$ cat src/rtl/lane_stripe_ctrl.sv
// lane_stripe_ctrl
//   Stripes an upstream byte stream alternately across two lane FIFOs
//   (lane 0, lane 1, lane 0, ...). Each lane FIFO is show-ahead, so its head
//   byte is visible on dataoutK whenever validoutK is high. A three-state FSM
//   (IDLE / STRIPE / DRAIN) tracks a burst. The flush input closes the burst.
//   Once both FIFOs have drained, the FSM re-arms so the next burst starts on
//   lane 0.
//
// Ports
//   clk_4f        in   clock, rising edge
//   reset_L       in   asynchronous active-low reset
//   valid_in      in   upstream byte valid
//   data_in[7:0]  in   upstream byte
//   ready_out     out  byte accepted this cycle when valid_in is also high
//   flush         in   close current burst and drain
//   lane0_ready   in   lane 0 consumer takes the head byte this cycle
//   lane1_ready   in   lane 1 consumer takes the head byte this cycle
//   validout0/1   out  lane FIFO head valid
//   dataout0/1    out  lane FIFO head byte
//   sel_lane      out  lane that receives the next accepted byte
//   state_out     out  FSM state: 0 IDLE, 1 STRIPE, 2 DRAIN
//   byte_cnt      out  free-running count of accepted bytes (wraps)
module lane_stripe_ctrl #(
  parameter int DEPTH = 4
) (
  input  logic        clk_4f,
  input  logic        reset_L,
  input  logic        valid_in,
  input  logic [7:0]  data_in,
  output logic        ready_out,
  input  logic        flush,
  input  logic        lane0_ready,
  input  logic        lane1_ready,
  output logic        validout0,
  output logic        validout1,
  output logic [7:0]  dataout0,
  output logic [7:0]  dataout1,
  output logic        sel_lane,
  output logic [1:0]  state_out,
  output logic [15:0] byte_cnt
);

  localparam int AW = $clog2(DEPTH);
  localparam logic [AW:0]   FULL_CNT = (AW+1)'(DEPTH);
  localparam logic [AW:0]   CNT_ONE  = (AW+1)'(1);
  localparam logic [AW-1:0] PTR_ONE  = AW'(1);

  typedef enum logic [1:0] {
    IDLE   = 2'd0,
    STRIPE = 2'd1,
    DRAIN  = 2'd2
  } state_t;

  state_t      state_reg, state_next;
  logic        sel_reg, sel_next;
  logic [15:0] cnt_reg, cnt_next;

  logic            accept;
  logic [1:0]      full;
  logic [1:0]      empty;
  logic [1:0]      push;
  logic [1:0]      pop;
  logic [1:0]      lane_ready;
  logic [1:0][7:0] head;

  assign lane_ready = {lane1_ready, lane0_ready};

  // Depends only on registered state, so lane readies never reach ready_out
  // combinationally; a full target lane stalls even if it pops this cycle.
  assign ready_out = (state_reg != DRAIN) && !full[sel_reg];
  assign accept    = valid_in && ready_out;

  generate
    for (genvar gi = 0; gi < 2; gi++) begin : g_lane
      logic [7:0]    mem [DEPTH];
      logic [AW-1:0] wr_ptr_reg;
      logic [AW-1:0] rd_ptr_reg;
      logic [AW:0]   count_reg;
      logic [7:0]    last_reg;

      assign full[gi]  = (count_reg == FULL_CNT);
      assign empty[gi] = (count_reg == '0);
      assign push[gi]  = accept && (sel_reg == 1'(gi));
      // Readiness of an empty lane is ignored.
      assign pop[gi]   = !empty[gi] && lane_ready[gi];

      // Storage carries no reset; occupancy alone defines validity.
      always_ff @(posedge clk_4f) begin
        if (push[gi]) begin
          mem[wr_ptr_reg] <= data_in;
        end
      end

      always_ff @(posedge clk_4f or negedge reset_L) begin
        if (!reset_L) begin
          wr_ptr_reg <= '0;
          rd_ptr_reg <= '0;
          count_reg  <= '0;
          last_reg   <= '0;
        end else begin
          if (push[gi]) begin
            wr_ptr_reg <= wr_ptr_reg + PTR_ONE;
          end
          if (pop[gi]) begin
            rd_ptr_reg <= rd_ptr_reg + PTR_ONE;
            last_reg   <= mem[rd_ptr_reg];
          end
          case ({push[gi], pop[gi]})
            2'b10:   count_reg <= count_reg + CNT_ONE;
            2'b01:   count_reg <= count_reg - CNT_ONE;
            default: count_reg <= count_reg;
          endcase
        end
      end

      // When the lane is empty, show the last byte popped instead of a stale slot.
      assign head[gi] = empty[gi] ? last_reg : mem[rd_ptr_reg];
    end
  endgenerate

  always_ff @(posedge clk_4f or negedge reset_L) begin
    if (!reset_L) begin
      state_reg <= IDLE;
      sel_reg   <= 1'b0;
      cnt_reg   <= '0;
    end else begin
      state_reg <= state_next;
      sel_reg   <= sel_next;
      cnt_reg   <= cnt_next;
    end
  end

  always_comb begin
    state_next = state_reg;
    sel_next   = sel_reg;
    cnt_next   = cnt_reg;
    if (accept) begin
      sel_next = ~sel_reg;
      cnt_next = cnt_reg + 16'd1;
    end
    case (state_reg)
      IDLE: begin
        // flush is ignored here; the first accept opens a burst.
        if (accept) begin
          state_next = STRIPE;
        end
      end
      STRIPE: begin
        if (flush) begin
          state_next = DRAIN;
        end
      end
      DRAIN: begin
        // Nothing is accepted in DRAIN. Re-arm on lane 0 so the next burst
        // starts there.
        if (&empty) begin
          state_next = IDLE;
          sel_next   = 1'b0;
        end
      end
      default: begin
        state_next = IDLE;
        sel_next   = 1'b0;
      end
    endcase
  end

  assign validout0 = !empty[0];
  assign validout1 = !empty[1];
  assign dataout0  = head[0];
  assign dataout1  = head[1];
  assign sel_lane  = sel_reg;
  assign state_out = state_reg;
  assign byte_cnt  = cnt_reg;

endmodule

$ cat config.mk
export PLATFORM = ihp-sg13g2
export DESIGN_NAME = lane_stripe_ctrl
export DESIGN_NICKNAME = d
export VERILOG_FILES = /design/src/rtl/lane_stripe_ctrl.sv
export SDC_FILE = /design/constraint.sdc
export NUM_CORES = 1
export LEC_CHECK = 0
export BUFFER_PORTS_ARGS = -buffer_cell sg13g2_buf_2
export CAP_MARGIN = 20
export CORE_MARGIN = 22
export CORE_UTILIZATION = 63
export CTS_CLUSTER_SIZE = 4
export DETAILED_ROUTE_END_ITERATION = 7
export PLACE_DENSITY_LB_ADDON = 0.25
export SKIP_LAST_GASP = 1
export SLEW_MARGIN = 30
export SYNTH_ARGS = -nofsm -noshare
export SYNTH_HDL_FRONTEND = slang
export SYNTH_SLANG_ARGS = --single-unit
export TNS_END_PERCENT = 5
$ cat constraint.sdc
create_clock -name clk_4f -period 2.9 [get_ports clk_4f]
set_clock_uncertainty 0.05 [all_clocks]
set_input_delay 0 -clock clk_4f [delete_from_list [all_inputs] [get_ports clk_4f]]
set_output_delay 0 -clock clk_4f [all_outputs]
set_load 0.005 [all_outputs]
==> results_tabular.tex, run 1 <==
\begin{tabular}{lr}
\hline
Metric & Value \\
\hline
\multicolumn{2}{l}{\textbf{Clock tree}} \\
\quad Max Root-Sink Buffers & 3 \\
\quad Number of buffers added by the clock tree synthesis step & just under 50 \\
\quad Clock slew at the register clock pins of the worst setup and hold paths & roughly 40 ps \\
\quad Clock tree root buffer cell & sg13g2\_buf\_4 \\
\quad Number of H-tree branching levels & 5 \\
\quad Number of gates resized after cts & 0 \\
\quad TritonCTS clock tree & done \\
\quad Number of clock sinks & 113 \\
\quad Clock latency on the worst-skew pair & 430 ps \\
\multicolumn{2}{l}{\textbf{Timing}} \\
\quad Final setup TNS & 0 ps \\
\quad Max\_slew headroom & roughly three quarters \\
\quad Count of pins over their slew limit & 0 \\
\quad Time the final worst path needs with I/O delays and setup & around 1800 ps \\
\quad Slew of the pin with the lowest slew margin & between 600 and 700 ps \\
\quad Final Hold Fails & 0 \\
\quad Final Worst Setup Slack & 1050 ps \\
\quad Total setup violations reported at the end of the flow & 0 \\
\quad Share of the clock period used by the worst path after layout & around 64\% \\
\quad RSZ-0062 raised after global routing & false \\
\quad Max Fclk & approximately 540 MHz \\
\quad Final hold slack & $\sim$92 ps \\
\quad Pins over their fanout limit & 1 \\
\multicolumn{2}{l}{\textbf{Logic synthesis}} \\
\quad Number of synthesized register bits & approximately 110 \\
\quad Syn\_area\_per\_cell & between 20 and 25 sq um \\
\quad Basic-gate share of the synthesized area counting and, or, nand and nor cells & 9.51\% \\
\quad Prevailing post-synth register cell & sg13g2\_dfrbpq\_1 \\
\quad Share of the synthesized area in compound gates (AO/OA/AOI/OAI) & under 10\% \\
\quad Netlist Area Pre-Place & 0.00988 sq mm \\
\quad Multiplexer share of the synthesized area & 23.8\% \\
\quad Cell count after synthesis & around 420 \\
\quad Leading area contributor after synthesis & sg13g2\_dfrbpq\_1 \\
\quad Share of the synthesized netlist area taken by xor and xnor gates & approximately 3.5\% \\
\quad Most numerous cell types in the synthesized netlist & sg13g2\_dfrbpq\_1 (113), sg13g2\_mux2\_1 (96), sg13g2\_xnor2\_1 (24) \\
\quad Area share of the largest cell type after synthesis & roughly 56\% \\
\quad Library cell with the highest instance count after synthesis & sg13g2\_dfrbpq\_1 \\
\quad Largest family of logic cells by synthesized area & multiplexers \\
\quad Number of different library cells in the post-synthesis netlist & 27 \\
\quad Yosys synthesis warning count & 1 \\
\quad Synth area leaders & sg13g2\_dfrbpq\_1 (56\%), sg13g2\_mux2\_1 (18\%), sg13g2\_mux4\_1 (6.2\%) \\
\quad Sequential-to-total area share from yosys stat & about 56\% \\
\multicolumn{2}{l}{\textbf{Worst setup path}} \\
\quad CP Data Required Time & 3150 ps \\
\quad Startpoint types & flip-flop \\
\quad Category of the worst setup path capture point & flip-flop \\
\quad Crit path max fanout & 8 \\
\quad Startpoint of the worst-slack reg-to-reg timing path & sel\_lane \\
\quad Flop2flop setup slack & around 1100 ps \\
\quad Critical path class & flip-flop to flip-flop \\
\quad Capturing point of the worst reg2reg path & g\_lane[1].mem[2][4] \\
\quad Arrival @ worst endpoint & 2100 ps \\
\quad Number of cells traversed by the worst register-to-register path & 4 \\
\multicolumn{2}{l}{\textbf{Global routing}} \\
\quad Metal2 usage in global routing & 20.3\% \\
\quad Layer carrying the most global-route usage & Metal2 \\
\quad Antenna violations before repair & 0 \\
\quad Pin count of the biggest net entering global routing & 17 \\
\quad Metal3 GRT Util & 12.8\% \\
\quad Metal4 usage in global routing & 0.237\% \\
\quad Wire length of the first global-routing pass & $\sim$26000 microns \\
\quad Total routing resource utilization after global routing & slightly above 8\% \\
\quad Global route total overflow & 0 \\
\quad Number of global-route vias before repair & 3871 \\
\multicolumn{2}{l}{\textbf{Die}} \\
\quad Ports & 52 \\
\quad Core footprint & between 0.015 and 0.02 sq mm \\
\quad Tap Count & 0 \\
\quad Initial cell density of the core & around 65\% \\
\quad Std-Cell Rows & 32 \\
\quad Die boundary height & roughly 170 microns \\
\quad Width of the die & approximately 170 microns \\
\quad Die footprint & $\sim$0.029 sq mm \\
\multicolumn{2}{l}{\textbf{Job}} \\
\quad \# Max-Cap Violations & 0 \\
\multicolumn{2}{l}{\textbf{Final layout}} \\
\quad Share of post-route cells with drive strength above 1 & approximately 17\% \\
\quad Max reg flops & 64 \\
\quad Ant. Diodes & 0 \\
\quad Count of filler cells inserted in the layout & 546 \\
\quad P\&R area growth vs syn & 18.4\% \\
\quad Nets@finish & 600 \\
\multicolumn{2}{l}{\textbf{Power}} \\
\quad Worst vdd ir & $\sim$0.012 V \\
\quad Standby leakage power & slightly above 300 nW \\
\quad Total power density per cell area & about 560 mW/mm\^{}2 \\
\multicolumn{2}{l}{\textbf{Detailed routing}} \\
\quad Average wire length per cell after detail routing & approximately 28 microns \\
\quad Vias per Instance & roughly 6.2 \\
\quad Starting DRC count in detailed routing & between 150 and 200 \\
\quad Count of TritonRoute iterations in the first routing pass & 4 \\
\quad Count of unresolved DRC violations after routing & 0 \\
\quad Vias & about 3700 \\
\quad Wire length reported by the detailed router & approximately 17000 microns \\
\quad Number of nets with antenna violations after routing & 0 \\
\multicolumn{2}{l}{\textbf{Placement}} \\
\quad Minimum setup slack after placement & between 1000 and 1500 ps \\
\quad Placer Congestion & 0.495 \\
\quad Detailed placer's ending HPWL & around 12000 microns \\
\quad Count of input and output buffers & 51 \\
\multicolumn{2}{l}{\textbf{Worst hold path}} \\
\quad Hold endpoint & state\_out[1] \\
\quad Startpoint of the lowest-slack hold path & flush \\
\quad Hold Crit Class & input port to flip-flop \\
\quad Cell count of the worst hold path & 4 \\
\multicolumn{2}{l}{\textbf{Status}} \\
\quad Violated checks & max-fanout violations \\
\quad Outcome & complete, but fails checks \\
\hline
\end{tabular}
[where the power goes]
group,internal [W],switching [W]
clock,0.000833,0.000498
sequential,0.00308,0.000306
combinational,0.00110,0.000711
total,0.00502,0.00151
[cell families after synthesis]
kind of cell,Yosys count
DFF,113
xor gates and xnor gates,24
AOI/OAI and AO/OA,20
and+or+nand+nor,101
other,1
buffers and inverters,52
muxes,112
[cell type report]
type	count	area, sq um	share of cell area (%)
Clock buffer	49	856	7.32
Clock inverter	15	81.6	0.698
Inverter	11	59.9	0.512
Multi-Input combinational cell	257	3840	32.8
Sequential cell	113	5540	47.3
Tie cell	64	464	3.97
Timing Repair Buffer	90	864	7.38
[per-stage QoR]
step                      utilization [%]  instance area (sq um)  cells  total power, W
after CTS                            77.5                  11700    599         0.00656
after detailed placement             69.9                  10600    522         0.00521
after floorplan                         -                  10300    486         0.00468
after global placement               69.9                  10600    522         0.00513
after global routing                 77.5                  11700    599         0.00684
final                                77.5                  11700    599         0.00653
[worst max-delay path by stage]
stage,start,endpoint,slack (ps),depth (start not counted)
after floorplan,g_lane[1].count_reg[2],g_lane[1].mem[0][0],1770,8
after global placement,sel_lane,g_lane[1].mem[3][1],1140,4
after detailed placement,sel_lane,g_lane[1].mem[2][6],1070,4
after CTS,g_lane[0].count_reg[2],g_lane[0].mem[0][0],1060,5
after global routing,sel_lane,g_lane[1].mem[2][6],940,4
final,sel_lane,g_lane[1].mem[2][4],1050,4
[critical path, stage by stage, from the launching register on]
cell and delay, ps:
sg13g2_dfrbpq_1 240, sg13g2_and2_1 130, sg13g2_a221oi_1 390, sg13g2_nand4_1 660
sg13g2_mux2_1 250
[placed cells by master, fill, tap and decap left out, drive strengths merged, types with 13 or more instances in the layout]
cell type	n
inv	26
mux4	16
nand3	18
nand2	17
dlygate4sd3	13
tiehi	64
buf	126
xnor2	24
dfrbpq	113
mux2	96
nand4	17
[metal layers]
| layer | share of wire, % | routed length, microns | vias up |
|---|---|---|---|
| Metal3 | 44 | 7360 | 112 |
| Metal1 | - | - | 1894 |
| Metal2 | 52 | 8840 | 1690 |
| Metal5 | 0.012 | 2 | - |
| Metal4 | 3.8 | 638 | 2 |
[repair_timing]
item / in CTS / in global routing
hold endpoints to repair: 97 / 0
setup buffers: 0 / 0
hold buffers: 13 / 0
(Power assumes the default switching activity.)
==> run 2: changes to the inputs <==
CORE_UTILIZATION = 53   (was 63)
clock period = 1.6 ns   (was 2.9 ns; I/O delays follow)
==> run 2 against run 1 <==
Against the previous run: non-clock buffer count rose by 16; flip-flop and latch count did not move; worst setup slack got worse by 980 ps; die area rose by 14%; routed wire length fell by 2.2%; worst hold slack improved by 11 ps; first-iteration DRC count fell by 9.5%; sequential share of layout area fell by 0.51 points; via count fell by 0.49%; count of clock-buffer cells in the layout did not move; power rose by 81%; the run still ends with max-fanout violations unresolved.
==> results_tabular.tex, run 2 (synthesis gave the netlist of run 1 again) <==
\begin{tabular}{lr}
\hline
Metric & Value \\
\hline
\multicolumn{2}{l}{\textbf{Status}} \\
\quad Outcome & complete, but fails checks \\
\quad Violated checks & max-fanout violations \\
\multicolumn{2}{l}{\textbf{Clock tree}} \\
\quad TritonCTS clock tree & done \\
\quad Clock slew at the register clock pins of the worst setup and hold paths & around 40 ps \\
\quad Post-CTS setup buffer count & 0 \\
\quad Clock tree root buffer cell & sg13g2\_buf\_4 \\
\quad Number of clock sinks & approximately 110 \\
\quad Number of H-tree branching levels & 5 \\
\quad Max Root-Sink Buffers & 3 \\
\quad Clock latency on the worst-skew pair & approximately 410 ps \\
\quad Number of buffers added by the clock tree synthesis step & 49 \\
\multicolumn{2}{l}{\textbf{Timing}} \\
\quad Total setup violations reported at the end of the flow & 0 \\
\quad Share of the clock period used by the worst path after layout & about 95\% \\
\quad Pins over their fanout limit & 1 \\
\quad RSZ-0062 raised after global routing & true \\
\quad Time the final worst path needs with I/O delays and setup & between 1500 and 2000 ps \\
\quad Final Worst Setup Slack & just under 80 ps \\
\quad Final Hold Fails & 0 \\
\quad Count of pins over their slew limit & 0 \\
\quad Max Fclk & $\sim$660 MHz \\
\quad Max\_slew headroom & 84.8\% \\
\quad Slew of the pin with the lowest slew margin & between 300 and 400 ps \\
\multicolumn{2}{l}{\textbf{Die}} \\
\quad Tap Count & 0 \\
\quad Ports & 52 \\
\quad Width of the die & between 150 and 200 microns \\
\quad Die footprint & $\sim$0.033 sq mm \\
\quad Std-Cell Rows & 35 \\
\quad Core footprint & around 0.018 sq mm \\
\quad Initial cell density of the core & a little over half \\
\quad Die boundary height & 181 microns \\
\multicolumn{2}{l}{\textbf{Placement}} \\
\quad Count of input and output buffers & a little over 50 \\
\quad Cell Area, Placed & 0.0107 sq mm \\
\quad Placer Congestion & between 0.5 and 0.6 \\
\quad Minimum setup slack after placement & 66.2 ps \\
\quad Detailed placer's ending HPWL & approximately 12000 microns \\
\multicolumn{2}{l}{\textbf{Detailed routing}} \\
\quad Vias & $\sim$3700 \\
\quad Starting DRC count in detailed routing & 152 \\
\quad Count of TritonRoute iterations in the first routing pass & 4 \\
\quad Count of unresolved DRC violations after routing & 0 \\
\quad Wire length reported by the detailed router & between 15000 and 20000 microns \\
\quad Number of nets with antenna violations after routing & 0 \\
\quad Vias per Instance & 5.98 \\
\quad Average wire length per cell after detail routing & roughly 27 microns \\
\multicolumn{2}{l}{\textbf{Final layout}} \\
\quad Commonest cells after routing, fill and taps aside & sg13g2\_dfrbpq\_1 (113), sg13g2\_mux2\_1 (96), sg13g2\_tiehi (64) \\
\quad Share of post-route cells with drive strength above 1 & between 15 and 20\% \\
\quad P\&R area growth vs syn & 19.7\% \\
\quad Nets@finish & 616 \\
\quad Utilization after layout & approximately two thirds \\
\quad Max reg flops & 64 \\
\quad Count of filler cells inserted in the layout & 825 \\
\quad Ant. Diodes & 0 \\
\quad Post-route standard cell area excluding fillers & roughly 0.012 sq mm \\
\quad Most common cell after layout, fill and taps aside & sg13g2\_dfrbpq\_1 \\
\multicolumn{2}{l}{\textbf{Global routing}} \\
\quad Pin count of the biggest net entering global routing & 17 \\
\quad Antenna violations before repair & 0 \\
\quad Number of global-route vias before repair & 3847 \\
\quad Wire length of the first global-routing pass & around 26000 microns \\
\quad Total routing resource utilization after global routing & between 6 and 7\% \\
\quad Global route total overflow & 0 \\
\multicolumn{2}{l}{\textbf{Worst setup path}} \\
\quad Arrival @ worst endpoint & roughly 1800 ps \\
\quad CP Data Required Time & between 1500 and 2000 ps \\
\quad Crit path max fanout & 8 \\
\quad Number of cells traversed by the worst register-to-register path & 5 \\
\quad Startpoint types & flip-flop \\
\quad Critical path class & flip-flop to flip-flop \\
\quad Category of the worst setup path capture point & flip-flop \\
\multicolumn{2}{l}{\textbf{Power}} \\
\quad Post-layout power & about 0.012 W \\
\quad Worst vdd ir & 0.00690 V \\
\quad Standby leakage power & 475 nW \\
\quad Total power density per cell area & between 900 and 1000 mW/mm\^{}2 \\
\multicolumn{2}{l}{\textbf{Job}} \\
\quad \# Max-Cap Violations & 0 \\
\multicolumn{2}{l}{\textbf{Worst hold path}} \\
\quad Hold Crit Class & input port to async pin \\
\hline
\end{tabular}
## run 2: cell count changes in the layout (fill, tap and decap cells not counted)
cell,previous run,this run
sg13g2_buf_1,26,36
sg13g2_buf_2,51,57
## run 2: area by class of cell
cell class | instances | area (sq um) | area share (%)
flip-flops and latches | 113 | 5540 | 46.8
multi-input cells | 257 | 3840 | 32.5
repair buffers | 106 | 991 | 8.38
clock buffers | 49 | 856 | 7.24
tie cells | 64 | 464 | 3.93
clock inverters | 15 | 81.6 | 0.690
inverters | 11 | 59.9 | 0.506
## run 2: critical path: stages, from the launching register on
cell and delay (ps):
sg13g2_dfrbpq_1 270, sg13g2_nor2_2 90, sg13g2_a221oi_1 340, sg13g2_nand4_1 200
sg13g2_buf_1 250, sg13g2_mux2_1 190
## run 2: final timing paths
kind,from,end,slack [ps]
hold / removal,reset_L,g_lane[0].rd_ptr_reg[1],100
min in group clk_4f,flush,state_out[1],110
setup / recovery,g_lane[1].count_reg[1],g_lane[1].mem[3][1],80
max in group asynchronous,reset_L,byte_cnt[1],870
hold reg to reg,byte_cnt[15],byte_cnt[15],230
setup reg to reg,g_lane[1].count_reg[1],g_lane[1].mem[3][1],80
## run 2: power breakdown
| part | internal, W | total [W] | switching [W] |
|---|---|---|---|
| logic | 0.00203 | 0.00330 | 0.00127 |
| registers | 0.00558 | 0.00612 | 0.000540 |
| clock network | 0.00151 | 0.00237 | 0.000867 |
| total | 0.00912 | 0.0118 | 0.00268 |
## run 2: layer usage
layer / vias to the layer above / GRT usage [%] / wire length [microns]
Metal2: 1675 / 17.7 / 9080
Metal3: 73 / 10.6 / 7060
Metal1: 1930 / - / -
Metal4: 2 / 0.0548 / 316
Metal5: - / 0 / 0
## run 2: through the flow
stage,std cells,TNS [ps],hold WS [ps]
4_1_cts,615,-1.58,104
3_3_place_gp,538,0,139
5_1_grt,615,-998,107
6_report,615,0,103
2_1_floorplan,486,0,47.0
3_5_place_dp,538,0,152
## run 2: repair_timing
action	CTS	global route
pin swaps	0	0
hold endpoints to repair	88	0
gates resized for setup	1	1
setup endpoints to repair	3	35
cloned	0	0
hold buffers	13	0
